[config.mk]
export PLATFORM = ihp-sg13g2
export DESIGN_NAME = button_conditioner
export DESIGN_NICKNAME = d
export VERILOG_FILES = /design/src/rtl/button_conditioner.sv
export SDC_FILE = /design/constraint.sdc
export NUM_CORES = 1
export LEC_CHECK = 0
export ABC_AREA = 1
export ABC_CLOCK_PERIOD_IN_PS = 6340
export BUFFER_PORTS_ARGS = -buffer_cell sg13g2_buf_2
export CAP_MARGIN = 0
export CORE_MARGIN = 24
export CORE_UTILIZATION = 62
export CTS_BUF_LIST = sg13g2_buf_8
export CTS_CLUSTER_DIAMETER = 100
export DETAILED_ROUTE_END_ITERATION = 10
export MAX_ROUTING_LAYER = Metal4
export PLACE_DENSITY = 0.79
export SLEW_MARGIN = 20
export SYNTH_ARGS = -nofsm -noshare
export SYNTH_HDL_FRONTEND = slang
export SYNTH_SLANG_ARGS = --single-unit
[constraint.sdc]
create_clock -name clk -period 6.34 [get_ports clk]
set_clock_uncertainty 0.15 [all_clocks]
set_input_delay 1.902 -clock clk [delete_from_list [all_inputs] [get_ports clk]]
set_output_delay 1.902 -clock clk [all_outputs]
set_load 0.02 [all_outputs]
[src/rtl/button_conditioner.sv]
// Synchronises and debounces the pet-FSM buttons, emits press pulses and runs the long-press test mode.
// Define BTN_AUTOREPEAT_EN to make feed/play re-pulse every REPEAT_CYCLES while held.
module button_conditioner #(
  parameter int DEBOUNCE_CYCLES   = 500000,
  parameter int LONG_PRESS_CYCLES = 250000000,
  parameter int SEL_MAX           = 9,
  parameter int HOLD_CYCLES       = 50,
  parameter int REPEAT_CYCLES     = 25000000
) (
  input  logic       clk,
  input  logic       rst,
  input  logic       btn_sleep_n,
  input  logic       btn_awake_n,
  input  logic       btn_feed_n,
  input  logic       btn_play_n,
  input  logic       btn_test_n,
  input  logic       giro_raw,
  output logic       botonSleep,
  output logic       botonAwake,
  output logic       botonFeed,
  output logic       botonPlay,
  output logic       giro,
  output logic       botonTest,
  output logic [3:0] BpulseTest
);

  localparam int NIN = 6;
  localparam int DW  = (DEBOUNCE_CYCLES > 1) ? $clog2(DEBOUNCE_CYCLES) : 1;
  localparam int LW  = $clog2(LONG_PRESS_CYCLES + 1);
  localparam int HW  = (HOLD_CYCLES > 1) ? $clog2(HOLD_CYCLES) : 1;

  typedef enum logic [2:0] {
    T_OFF,
    T_ENTER_WAIT,
    T_SEL,
    T_EXIT,
    T_EXIT_WAIT
  } t_state_e;

  logic [NIN-1:0] w_raw;
  logic [NIN-1:0] r_sync1;
  logic [NIN-1:0] r_sync2;
  logic [NIN-1:0] w_deb;
  logic [3:0]     r_deb_d;
  logic [3:0]     w_rise;
  logic [3:0]     w_rep;
  logic [3:0]     r_pulse;
  logic           r_giro;
  logic           w_tb;
  logic [LW-1:0]  r_hold_cnt;
  logic           w_long_hit;
  logic           w_short_rel;
  t_state_e       r_state;
  logic           r_botonTest;
  logic [3:0]     r_bpulse;
  logic [3:0]     r_sel;
  logic [HW-1:0]  r_exit_cnt;

  // Bit order: sleep, awake, feed, play, test, giro; all normalised to pressed/active = 1.
  assign w_raw = {giro_raw, ~btn_test_n, ~btn_play_n, ~btn_feed_n, ~btn_awake_n, ~btn_sleep_n};

  always_ff @(posedge clk or posedge rst) begin
    if (rst) begin
      r_sync1 <= '0;
      r_sync2 <= '0;
    end else begin
      r_sync1 <= w_raw;
      r_sync2 <= r_sync1;
    end
  end

  genvar g;
  generate
    for (g = 0; g < NIN; g++) begin : g_db
      logic [DW-1:0] r_cnt;
      logic          r_lvl;
      always_ff @(posedge clk or posedge rst) begin
        if (rst) begin
          r_cnt <= '0;
          r_lvl <= 1'b0;
        end else if (r_sync2[g] == r_lvl) begin
          r_cnt <= '0;
        end else if (r_cnt == DW'(DEBOUNCE_CYCLES - 1)) begin
          r_cnt <= '0;
          r_lvl <= r_sync2[g];
        end else begin
          r_cnt <= r_cnt + DW'(1);
        end
      end
      assign w_deb[g] = r_lvl;
    end
  endgenerate

  assign w_rise = w_deb[3:0] & ~r_deb_d;

`ifdef BTN_AUTOREPEAT_EN
  localparam int RW = (REPEAT_CYCLES > 1) ? $clog2(REPEAT_CYCLES) : 1;

  assign w_rep[1:0] = 2'b00;
  generate
    for (g = 2; g < 4; g++) begin : g_rep
      logic [RW-1:0] r_rcnt;
      logic          w_due;
      assign w_due    = (r_rcnt == RW'(REPEAT_CYCLES - 1));
      assign w_rep[g] = w_deb[g] & ~r_botonTest & ~w_rise[g] & w_due;
      // Phase is anchored on the initial pulse, so repeats land at +REPEAT_CYCLES multiples.
      always_ff @(posedge clk or posedge rst) begin
        if (rst) begin
          r_rcnt <= '0;
        end else if (!w_deb[g] || r_botonTest || w_rise[g] || w_due) begin
          r_rcnt <= '0;
        end else begin
          r_rcnt <= r_rcnt + RW'(1);
        end
      end
    end
  endgenerate
`else
  assign w_rep = 4'b0000;
`endif

  always_ff @(posedge clk or posedge rst) begin
    if (rst) begin
      r_deb_d <= '0;
      r_pulse <= '0;
      r_giro  <= 1'b0;
    end else begin
      r_deb_d <= w_deb[3:0];
      r_pulse <= r_botonTest ? 4'b0000 : (w_rise | w_rep);
      r_giro  <= w_deb[5];
    end
  end

  assign w_tb        = w_deb[4];
  assign w_long_hit  = w_tb && (r_hold_cnt == LW'(LONG_PRESS_CYCLES - 1));
  // hold_cnt still carries the press length on the first released cycle.
  assign w_short_rel = !w_tb && (r_hold_cnt != '0) && (r_hold_cnt != LW'(LONG_PRESS_CYCLES));

  always_ff @(posedge clk or posedge rst) begin
    if (rst) begin
      r_hold_cnt <= '0;
    end else if (!w_tb) begin
      r_hold_cnt <= '0;
    end else if (r_hold_cnt != LW'(LONG_PRESS_CYCLES)) begin
      r_hold_cnt <= r_hold_cnt + LW'(1);
    end
  end

  always_ff @(posedge clk or posedge rst) begin
    if (rst) begin
      r_state     <= T_OFF;
      r_botonTest <= 1'b0;
      r_bpulse    <= 4'd0;
      r_sel       <= 4'd0;
      r_exit_cnt  <= '0;
    end else begin
      case (r_state)
        T_OFF: begin
          if (w_long_hit) begin
            r_state     <= T_ENTER_WAIT;
            r_sel       <= 4'd0;
            r_botonTest <= 1'b1;
          end
        end
        T_ENTER_WAIT: begin
          if (!w_tb) r_state <= T_SEL;
        end
        T_SEL: begin
          if (w_long_hit) begin
            r_state     <= T_EXIT;
            r_botonTest <= 1'b0;
            r_bpulse    <= (r_sel == 4'd0) ? 4'd1 : r_sel;
            r_exit_cnt  <= '0;
          end else if (w_short_rel) begin
            r_sel <= (r_sel == 4'(SEL_MAX)) ? 4'd1 : r_sel + 4'd1;
          end
        end
        T_EXIT: begin
          if (r_exit_cnt == HW'(HOLD_CYCLES - 1)) begin
            r_bpulse <= 4'd0;
            r_state  <= T_EXIT_WAIT;
          end else begin
            r_exit_cnt <= r_exit_cnt + HW'(1);
          end
        end
        T_EXIT_WAIT: begin
          if (!w_tb) r_state <= T_OFF;
        end
        default: begin
          r_state     <= T_OFF;
          r_botonTest <= 1'b0;
          r_bpulse    <= 4'd0;
        end
      endcase
    end
  end

  assign botonSleep = r_pulse[0];
  assign botonAwake = r_pulse[1];
  assign botonFeed  = r_pulse[2];
  assign botonPlay  = r_pulse[3];
  assign giro       = r_giro;
  assign botonTest  = r_botonTest;
  assign BpulseTest = r_bpulse;

endmodule

==> results of run 1 <==
## registers in the layout, indices dropped and copies added (netlist names)
name / flops
giro: 1
g_db.r_cnt: 114
g_db.r_lvl: 6
r_sel: 4
r_sync1: 6
r_deb_d: 4
r_pulse: 4
r_sync2: 6
r_exit_cnt: 6
botonTest: 1
r_hold_cnt: 28
r_state: 3
BpulseTest: 4
## worst max-delay path by stage
stage / start / endpoint / slack (ns) / cells past startpoint
2_1_floorplan: rst / BpulseTest[0]$_DFFE_PP0P_ / 0.91 / 1
3_3_place_gp: rst / g_db[2].r_cnt[18]$_DFF_PP0_ / 2.74 / 7
3_5_place_dp: rst / g_db[2].r_cnt[18]$_DFF_PP0_ / 2.72 / 7
4_1_cts: rst / g_db[2].r_cnt[18]$_DFF_PP0_ / 3.03 / 7
5_1_grt: rst / g_db[2].r_cnt[18]$_DFF_PP0_ / 2.90 / 7
6_report: rst / g_db[2].r_cnt[18]$_DFF_PP0_ / 3.04 / 7
## kinds of logic (layout without fill, tap and decap cells)
family | Yosys count | count (layout) | synth area share (%)
xor gates and xnor gates | 10 | 10 | 0.943
muxes | 8 | 8 | 0.943
and+or+nand+nor | 533 | 533 | 30.1
buffers and inverters | 164 | 266 | 5.91
AOI/OAI and AO/OA | 43 | 43 | 2.56
DFF | 187 | 187 | 59.5
## critical path, stage by stage
cell and delay, ns:
buf_2 0.06, inv_1 0.15, buf_1 0.23, buf_1 0.21, buf_1 0.23, buf_1 0.23, buf_1 0.25
## routing by layer
metal	track usage, %	part of all wire [%]	up-vias
Metal1	-	-	3422
Metal5	-	0	-
Metal4	0.0315	1.5	0
Metal3	10.4	42	77
Metal2	17.5	56	2789
## stage by stage
stage | util, % | hold WS, ns | total power [mW]
after floorplan | - | 0.0336 | 1.66
after global placement | 64.6 | 0.0347 | 1.66
after detailed placement | 64.6 | 0.0345 | 1.66
after CTS | 69.5 | 0.0416 | 2.55
after global routing | 69.5 | 0.0424 | 2.60
final | 69.5 | 0.0417 | 2.54
## layout by cell type, fill, tap and decap left out, types with 19 or more instances in the layout
cell,netlist,layout
buf_1,9,40
buf_8,0,49
nor3_1,131,131
a21oi_1,19,19
inv_1,155,160
nand3_1,37,37
nand2_1,82,82
o21ai_1,22,22
dfrbpq_1,187,187
nand4_1,26,26
nor2_1,180,180
## cell type report
| class | count | area, um2 |
|---|---|---|
| clock inverter | 5 | 27.2 |
| clock buffer | 49 | 1160 |
| timing repair buffer | 57 | 445 |
| sequential | 187 | 9160 |
| multi-input combinational | 594 | 5320 |
| fill | 1097 | 7450 |
| inverter | 155 | 844 |
## power groups by stage
stage	combinational, mW	clock [mW]	sequential, mW
floorplan	0.0222	0	1.64
global route	0.0386	0.951	1.61
detailed placement	0.0342	0	1.62
global placement	0.0334	0	1.62
finish	0.0339	0.891	1.61
CTS	0.0344	0.901	1.61
==> metrics.md, run 1 <==
| Metric | Value |
|---|---|
| Initial antenna violation count | 0 |
| Synth unique cells | 26 |
| Sw frac | 13.9% |
| Worst hold-check path type | reg2reg |
| PwrDens | 150 mW/mm2 |
| Placer Congestion | 0.575 |
| Worst VDD drop | 1310 uV |
| Port Buffers | 17 |
| H-Tree Depth | 5 |
| Worst Tran Pin Value | 0.259 ns |
| Clock latency on the worst-skew pair | 0.30 ns |
| Warnings from Yosys | 1 |
| Status | finished with violations |
| Top cells by area, synth | dfrbpq_1 60%, nor2_1 8.5%, nor3_1 7.7% |
| DRT Wirelength | 20.7 mm |
| Tmin final | 3.30 ns |
| Bufs on Longest Clock Path | 3 |
| Vias in the first global route | 6401 |
| Largest net degree at the start of global routing | 17 |
| Total grt overflow | 0 |
| Reg-to-Reg End | r_hold_cnt[20]$_DFFE_PP0P_ |
| First-pass GRT wire length | 35.4 mm |
| Crit-path max FO | 8 |
| DR pass1 iterations | 5 |
| WL per Instance | 19.8 um |
| Final hold vios | 0 |
| Most common flop cell mapped by yosys | dfrbpq_1 |
| Clk sinks | 187 |
| Top-count cell post-synth | dfrbpq_1 |
| Hold_sp | r_sync1[2]$_DFF_PP0_ |
| Final Cycle Share | 52.1% |
| Final WS setup | 3.04 ns |
| Tapcells | 0 |
| I/O Pins | 18 |
| Vias | 6288 |
| Crit path DAT | 3.27 ns |
| Die Span Y | 206 um |
| Clock share of power | 35.1% |
| Unrepaired setup endpoints after global routing | no |
| N_diodes | 0 |
| Failing checks | max-fanout violations |
| Syn Nets | 953 |
| Max-slew violation count | 0 |
| Worst slack, placed | 2.72 ns |
| Setup TNS | 0 ns |
| Drt via density | 6.01 |
| Internal Dissipation | 2.18 mW |
| Placed insts | 993 |
| Crit path capture type | async pin |
| Flops & latches, synth | 187 |
| Starting Density | 63.1% |
| Hold Buf Count CTS | 0 |
| Dpl hpwl | 15.0 mm |
| Worst rel slew slack | 89.7% |
| P_sw | 353 uW |
| Setup Buffers After CTS | 0 |
| Clock slew at reported path FFs | 0.03 ns |
| R2r setup slk | 4.32 ns |
| Synth top area share | 59.5% |
| DIE WIDTH | 206 um |
| Worst r2r src | r_hold_cnt[0]$_DFFE_PP0P_ |
| Most frequent cells after synthesis | 187 x dfrbpq_1, 180 x nor2_1, 155 x inv_1 |
| Initial DRC count | 258 |
| Gate power share | 1.3% |
| Register share of total power | 63.5% |
| Full die area | 0.0422 mm2 |
| Mapped Cells | 945 |
| DRC viols | 0 |
| CTS Buf Count | 49 |
| WHS Path Cells | 0 |
| Detail Route Antenna Nets | 0 |
| Max-cap violations | 0 |
| Core Area | 0.0244 mm2 |
| Worst EP required | 6.31 ns |
| Cell Area, Placed | 0.0158 mm2 |
| Metal4 WL post-DR | 303 um |
| Layout Nets | 1052 |
| Pleak | 562 nW |
| Mean Syn Cell Area | 16.3 um2 |
| Root buffer cell | buf_8 |
| Sequential share of the synthesized area | 59.5% |
| Post-route cell area | 0.0169 mm2 |
| Wl on Metal2 | 11.6 mm |
| Critical path class | in2async |
| P&R area growth vs syn | 10.2% |
| Maximum clock frequency | 303 MHz |
| Layout Cells excl Fill | 1047 |
| Share of layout cells above drive strength 1 | 9.46% |
| Rows | 41 |
| CTS-repair resized insts | 0 |
| Synthesized area | 0.0154 mm2 |
| Metal3 WL post-DR | 8.80 mm |
| Worst Hold End | r_sync2[2]$_DFF_PP0_ |
| GR Util All Layers | 9.44% |
| Largest area contributor in the netlist | dfrbpq_1 |
| CP Launch Type | primary input |
| Worst reg2reg path depth | 16 |
| Setup-failing EPs final | 0 |
| TritonCTS clock tree | built |
| Pins over their fanout limit | 1 |
Note: power is estimated with default switching activity, not from simulation.
==> run 2, diff against run 1 <==
- ABC_CLOCK_PERIOD_IN_PS: 6340 -> 3100
- clock period: 6.34 -> 3.1 ns (I/O delays scaled with it)
==> run 2 against run 1 <==
Compared with the run above: utilization increased by 0.097 points; critical endpoint is now g_db[0].r_cnt[18]$_DFF_PP0_; highest routed layer unchanged; flip-flop and latch count unchanged; the run still ends with max-fanout violations unresolved; cell area increased by 0.14%; sequential power grew 100%; via count decreased by 0.91%; cell count rose by 0.29%; critical path type is now reg2reg; setup slack got worse by 1.9 ns; critical path depth rose by 3; register-to-register slack got worse by 3.2 ns.
==> metrics.md, run 2 (same netlist as run 1, synthesis figures left out) <==
| Metric | Value |
|---|---|
| First-pass GRT wire length | 34.8 mm (was 35.4 mm) |
| Starting Density | 63.1% (unchanged) |
| Crit-path max FO | 6 (was 8) |
| H-Tree Depth | 5 (unchanged) |
| Max reg flops | 114 (unchanged) |
| DRT Wirelength | 20.4 mm (was 20.7 mm) |
| WL per Instance | 19.4 um (was 19.8 um) |
| Clk sinks | 187 (unchanged) |
| Clock latency on the worst-skew pair | 0.31 ns (was 0.30 ns) |
| Metal3 WL post-DR | 8.61 mm (was 8.80 mm) |
| R2r setup slk | 1.12 ns (was 4.32 ns) |
| Crit path capture type | flip-flop (was async pin) |
| Clock slew at reported path FFs | 0.03 ns (about the same) |
| CTS-repair resized insts | 0 (unchanged) |
| Most common cell after layout, fill and taps aside | dfrbpq_1 (unchanged) |
| Crit path DAT | 2.02 ns (was 3.27 ns) |
| Unrepaired setup endpoints after global routing | no (unchanged) |
| Placer Congestion | 0.576 (was 0.575) |
| Worst Hold End | r_sync2[4]$_DFF_PP0_ (was r_sync2[2]$_DFF_PP0_) |
| Fill count | 1109 (was 1097) |
| Hold WS | 0.0412 ns (was 0.0417 ns) |
| P&R area growth vs syn | 10.3% (was 10.2%) |
| Setup TNS | 0 ns (unchanged) |
| Initial DRC count | 284 (was 258) |
| TritonCTS clock tree | built (unchanged) |
| Largest net degree at the start of global routing | 17 (unchanged) |
| Max-slew violation count | 0 (unchanged) |
| Final hold vios | 0 (unchanged) |
| DIE WIDTH | 206 um (unchanged) |
| Dpl hpwl | 14.9 mm (was 15.0 mm) |
| DRC viols | 0 (unchanged) |
| DR pass1 iterations | 5 (unchanged) |
| Core Area | 0.0244 mm2 (unchanged) |
| Worst hold-check path type | reg2reg (unchanged) |
| Initial antenna violation count | 0 (unchanged) |
| Hold_sp | r_sync1[4]$_DFF_PP0_ (was r_sync1[2]$_DFF_PP0_) |
| Total grt overflow | 0 (unchanged) |
| Worst reg2reg path depth | 10 (was 16) |
| Critical path class | reg2reg (was in2async) |
| Full die area | 0.0422 mm2 (unchanged) |
| CP Launch Type | flip-flop (was primary input) |
| Final Cycle Share | 64.0% |
| I/O Pins | 18 (unchanged) |
| PwrDens | 305 mW/mm2 (was 150 mW/mm2) |
| Die Span Y | 206 um (unchanged) |
| DR top layer | Metal4 (unchanged) |
| Share of layout cells above drive strength 1 | 9.52% (was 9.46%) |
| Tmin final | 1.98 ns |
| Failing checks | max-fanout violations (unchanged) |
| WHS Path Cells | 0 (unchanged) |
| GR Util All Layers | 9.32% (was 9.44%) |
| Most frequent cells in the layout | 187 x dfrbpq_1, 180 x nor2_1, 159 x inv_1 (was 187 x dfrbpq_1, 180 x nor2_1, 160 x inv_1) |
| Setup Buffers After CTS | 0 (unchanged) |
| Reg-to-Reg End | g_db[0].r_cnt[18]$_DFF_PP0_ (was r_hold_cnt[20]$_DFFE_PP0P_) |
| Biggest regs | g_db.r_cnt x114, r_hold_cnt x28 (unchanged) |
| CTS Buf Count | 49 (unchanged) |
| Root buffer cell | buf_8 (unchanged) |
| Drt via density | 5.93 (was 6.01) |
| Vias in the first global route | 6366 (was 6401) |
| Pleak | 557 nW (was 562 nW) |
| Bufs on Longest Clock Path | 3 (unchanged) |
| Detail Route Antenna Nets | 0 (unchanged) |
| Worst EP required | 3.13 ns (was 6.31 ns) |
| Worst r2r src | g_db[0].r_cnt[1]$_DFF_PP0_ (was r_hold_cnt[0]$_DFFE_PP0P_) |
| Status | finished with violations (unchanged) |
| Pins over their fanout limit | 1 (unchanged) |
| Largest reg by FF count | g_db.r_cnt (unchanged) |
| Layout Nets | 1055 (was 1052) |
| Worst VDD drop | 6560 uV (was 1310 uV) |
| Wl on Metal2 | 11.5 mm (was 11.6 mm) |
| Maximum clock frequency | 504 MHz |
| Worst rel slew slack | 89.9% (was 89.7%) |
| Vias | 6231 (was 6288) |
| Setup-failing EPs final | 0 (unchanged) |
| Metal4 WL post-DR | 321 um (was 303 um) |
| Rows | 41 (unchanged) |
| Max-cap violations | 0 (unchanged) |
| Port Buffers | 17 (unchanged) |
| Tapcells | 0 (unchanged) |
| Tot Pwr | 5.18 mW (was 2.54 mW) |
| N_diodes | 0 (unchanged) |
| Worst Tran Pin Value | 0.253 ns (was 0.259 ns) |
| Hold Buf Count CTS | 0 (unchanged) |
==> run 2: cell count changes in the layout (fill, tap and decap cells not counted), sizes merged <==
cell,before,now
buf,106,109
==> run 2: area by class of cell <==
class | count | area [um2] | share of cell area, %
Clock buffer | 49 | 1160 | 6.81
Sequential cell | 187 | 9160 | 54.0
Inverter | 155 | 846 | 4.98
Clock inverter | 5 | 27.2 | 0.160
Multi-Input combinational cell | 594 | 5320 | 31.3
Timing Repair Buffer | 60 | 466 | 2.75
==> run 2: per-layer routing <==
layer | up-vias | GRT usage, %
Metal1 | 3437 | -
Metal2 | 2717 | 17.2
Metal3 | 77 | 10.3
Metal4 | 0 | 0.0840
Metal5 | - | -
==> run 2: power breakdown <==
part / total [mW] / internal, mW / switching, mW
clock: 1.82 / 1.16 / 0.655
combinational: 0.0709 / 0.0178 / 0.0530
sequential: 3.30 / 3.29 / 0.00981
==> run 2: stage by stage <==
step	setup WS [ns]	instances	cell area (um2)	utilization (%)
floorplan	0.199	945	15400	-
global placement	1.02	996	15800	64.7
detailed placement	0.985	996	15800	64.7
CTS	1.12	1050	17000	69.6
global route	0.891	1050	17000	69.6
finish	1.12	1050	17000	69.6
==> run 2: worst max-delay path, stage by stage (launching register included) <==
cell	delay, ns
dfrbpq_1	0.20
nand3_1	0.16
nor3_2	0.18
nand4_1	0.23
nor3_2	0.17
nand4_1	0.21
nor3_2	0.19
nand3_1	0.16
nand2b_1	0.08
nand2_1	0.06
nor2_1	0.06
==> run 2: worst max path at each step <==
| stage | startpoint | to | slack [ns] | cells after the start |
|---|---|---|---|---|
| CTS | g_db[0].r_cnt[1]$_DFF_PP0_ | g_db[0].r_cnt[18]$_DFF_PP0_ | 1.12 | 10 |
| detailed placement | rst | g_db[2].r_cnt[16]$_DFF_PP0_ | 0.99 | 5 |
| finish | g_db[0].r_cnt[1]$_DFF_PP0_ | g_db[0].r_cnt[18]$_DFF_PP0_ | 1.12 | 10 |
| floorplan | rst | BpulseTest[0]$_DFFE_PP0P_ | 0.20 | 1 |
| global placement | rst | g_db[2].r_cnt[15]$_DFF_PP0_ | 1.02 | 5 |
| global route | g_db[0].r_cnt[0]$_DFF_PP0_ | g_db[0].r_cnt[18]$_DFF_PP0_ | 0.89 | 10 |
==> run 3, diff against run 2 <==
- ABC_CLOCK_PERIOD_IN_PS: 3100 -> 1900
- clock period: 3.1 -> 1.9 ns (I/O delays scaled with it)
==> run 3 against run 2 <==
Compared with the run above: the flow still finishes with violations (max-fanout violations); register-to-register slack got worse by 1.0 ns; clock power increased by 63%; critical path type unchanged; maximum frequency increased by 8.3%; routed wire length increased by 6.6%; non-clock buffer count increased by 68; flip-flop and latch count unchanged; cell area increased by 3.5%; via count increased by 4.1%; utilization increased by 2.5 points; clock-buffer cell count unchanged; largest cell class unchanged; worst hold slack about the same.
==> metrics.md, run 3 (same netlist as run 1, synthesis figures left out) <==
| Metric | Value |
|---|---|
| Final Cycle Share | 96.4% (was 64.0%) |
| Full die area | 0.0422 mm2 (unchanged) |
| CP max stage cell | nand4_1 (unchanged) |
| Vias in the first global route | 6369 (was 6366) |
| I/O Pins | 18 (unchanged) |
| Layout Nets | 1123 (was 1055) |
| CTS Buf Count | 49 (unchanged) |
| Hold_sp | r_sync1[1]$_DFF_PP0_ (was r_sync1[4]$_DFF_PP0_) |
| Drt via density | 5.80 (was 5.93) |
| Fill count | 1103 (was 1109) |
| Worst VDD drop | 8040 uV (was 6560 uV) |
| Grt Metal2 use | 17.6% (was 17.2%) |
| Crit-path max FO | 3 (was 6) |
| Worst EP required | 1.92 ns (was 3.13 ns) |
| Root buffer cell | buf_8 (unchanged) |
| Tapcells | 0 (unchanged) |
| Placed insts | 1013 (was 996) |
| Dpl hpwl | 15.1 mm (was 14.9 mm) |
| Final WS setup | 0.0675 ns (was 1.12 ns) |
| CP Launch Type | flip-flop (unchanged) |
| Setup-failing EPs final | 0 (unchanged) |
| DRT Wirelength | 21.8 mm (was 20.4 mm) |
| Unrepaired setup endpoints after global routing | yes (was no) |
| Rows | 41 (unchanged) |
| Hold WS | 0.0413 ns (was 0.0412 ns) |
| Biggest regs | g_db.r_cnt x114, r_hold_cnt x28 (unchanged) |
| H-Tree Depth | 5 (unchanged) |
| Worst hold-check path type | reg2reg (unchanged) |
| Max-slew violation count | 0 (unchanged) |
| N_diodes | 0 (unchanged) |
| PwrDens | 482 mW/mm2 (was 305 mW/mm2) |
| WL per Instance | 19.5 um (was 19.4 um) |
| CP bufs+invs | 10 (was 0) |
| Critical path class | reg2reg (unchanged) |
| Starting Density | 63.1% (unchanged) |
| Initial antenna violation count | 0 (unchanged) |
| Worst rel slew slack | 89.4% (was 89.9%) |
| Final hold vios | 0 (unchanged) |
| Failing checks | max-fanout violations (unchanged) |
| Worst slack, placed | 0.0329 ns (was 0.985 ns) |
| Pleak | 522 nW (was 557 nW) |
| Layout Cells excl Fill | 1118 (was 1050) |
| Metal3 Track Usage GR | 10.5% (was 10.3%) |
| Crit-path max cell delay | 0.20 ns (was 0.23 ns) |
| Global routing usage on Metal4 | 0.0210% (was 0.0840%) |
| Worst r2r src | g_db[0].r_cnt[1]$_DFF_PP0_ (unchanged) |
| Detail Route Antenna Nets | 0 (unchanged) |
| Max reg flops | 114 (unchanged) |
| Maximum clock frequency | 546 MHz (was 504 MHz) |
| Core Area | 0.0244 mm2 (unchanged) |
| GR Util All Layers | 9.49% (was 9.32%) |
| Tmin final | 1.83 ns (was 1.98 ns) |
| Start point of the critical path | g_db[0].r_cnt[1]$_DFF_PP0_ (unchanged) |
| Tot Pwr | 8.47 mW (was 5.18 mW) |
| DIE WIDTH | 206 um (unchanged) |
| Clk sinks | 187 (unchanged) |
| Share of layout cells above drive strength 1 | 11.3% (was 9.52%) |
| Worst-path cell chain | nand3_1 > nor3_2 > nand4_1 > buf_1 > buf_1 > buf_1 > buf_1 > buf_1 > buf_1 > buf_1 > buf_1 > buf_1 > buf_1 > nor2_1 > nor2_1 > nor3_1 (was nand3_1 > nor3_2 > nand4_1 > nor3_2 > nand4_1 > nor3_2 > nand3_1 > nand2b_1 > nand2_1 > nor2_1) |
| DRC viols | 0 (unchanged) |
| Total grt overflow | 0 (unchanged) |
| P&R area growth vs syn | 14.2% (was 10.3%) |
| DR pass1 iterations | 4 (was 5) |
| Most common cell after layout, fill and taps aside | dfrbpq_1 (unchanged) |
| Max-cap violations | 0 (unchanged) |
| Largest net degree at the start of global routing | 17 (unchanged) |
| Port Buffers | 17 (unchanged) |
| Vias | 6489 (was 6231) |
| Placer Congestion | 0.577 (was 0.576) |
| TritonCTS clock tree | built (unchanged) |
| Crit path capture type | flip-flop (unchanged) |
| Clock slew at reported path FFs | 0.03 ns (about the same) |
| Multi-input gate area | 0.00537 mm2 (was 0.00532 mm2) |
| CP dominant cell by count | buf_1 (was nor3_2) |
| Pins over their fanout limit | 1 (unchanged) |
| Register Area | 0.00917 mm2 (was 0.00916 mm2) |
| Bufs on Longest Clock Path | 3 (unchanged) |
| Initial DRC count | 334 (was 284) |
| Largest reg by FF count | g_db.r_cnt (unchanged) |
| Post-layout util | 72.0% (was 69.6%) |
| Most frequent cells in the layout | 181 x dfrbpq_1, 176 x nor2_1, 158 x inv_1 (was 187 x dfrbpq_1, 180 x nor2_1, 159 x inv_1) |
| First-pass GRT wire length | 35.6 mm (was 34.8 mm) |
| Gate family responsible for the most delay along the worst path | buffers and inverters (was simple AND/OR/NAND/NOR gates) |
| Worst Tran Pin Value | 0.266 ns (was 0.253 ns) |
| Die Span Y | 206 um (unchanged) |
| Clock latency on the worst-skew pair | 0.30 ns (was 0.31 ns) |
| Gr busiest metal | Metal2 (unchanged) |
| Status | finished with violations (unchanged) |
| Crit path DAT | 1.85 ns (was 2.02 ns) |
[run 3: changes by cell type in the layout (fill, tap and decap cells not counted), sizes merged]
cell and change:
buf +68
[run 3: final cells by class]
cell class | instances | area share, %
flip-flops and latches | 187 | 52.2
multi-input cells | 594 | 30.5
clock buffers | 49 | 6.58
repair buffers | 128 | 5.70
inverters | 155 | 4.84
clock inverters | 5 | 0.155
[run 3: repair_timing]
| item | CTS | global route |
|---|---|---|
| setup buffers | 0 | 51 |
| gates resized for setup | 0 | 19 |
| endpoints found under the setup margin | 0 | 31 |
| hold buffers | 0 | 0 |
[run 3: worst reg2reg max path: cells and delay by family (launching register included)]
| kind | cells | stage delay [ns] |
|---|---|---|
| buffers and inverters | 10 | 0.69 |
| and+or+nand+nor | 6 | 0.68 |
| DFF | 1 | 0.19 |
[run 3: worst paths after layout]
check | slack (ns) | to | cells past startpoint
setup / recovery | 0.07 | g_db[0].r_cnt[9]$_DFF_PP0_ | 16
hold / removal | 0.04 | r_sync2[1]$_DFF_PP0_ | 0
setup reg to reg | 0.07 | g_db[0].r_cnt[9]$_DFF_PP0_ | 16
hold reg to reg | 0.04 | r_sync2[1]$_DFF_PP0_ | 0
max in group asynchronous | 0.42 | g_db[2].r_cnt[12]$_DFF_PP0_ | 6
min in group asynchronous | 0.37 | g_db[0].r_cnt[3]$_DFF_PP0_ | 2
[run 3: per-layer routing]
layer   routed length (um)  vias to the layer above  share of wire [%]
Metal1                   -                     3566                  -
Metal2               12300                     2820                 56
Metal3                8810                      103                 40
Metal4                 665                        0                3.1
Metal5                   0                        -                  0
[run 3: where the power goes]
part	internal [mW]	switching, mW
combinational	0.0384	0.0942
clock	1.89	1.06
sequential	5.36	0.0143
total	7.30	1.17
[run 3: metrics by stage]
step / TNS (ns) / area (um2)
after detailed placement: 0 / 16000
final: 0 / 17600
after CTS: 0 / 17100
after floorplan: 0 / 15400
after global placement: 0 / 15900
after global routing: -0.807 / 17600
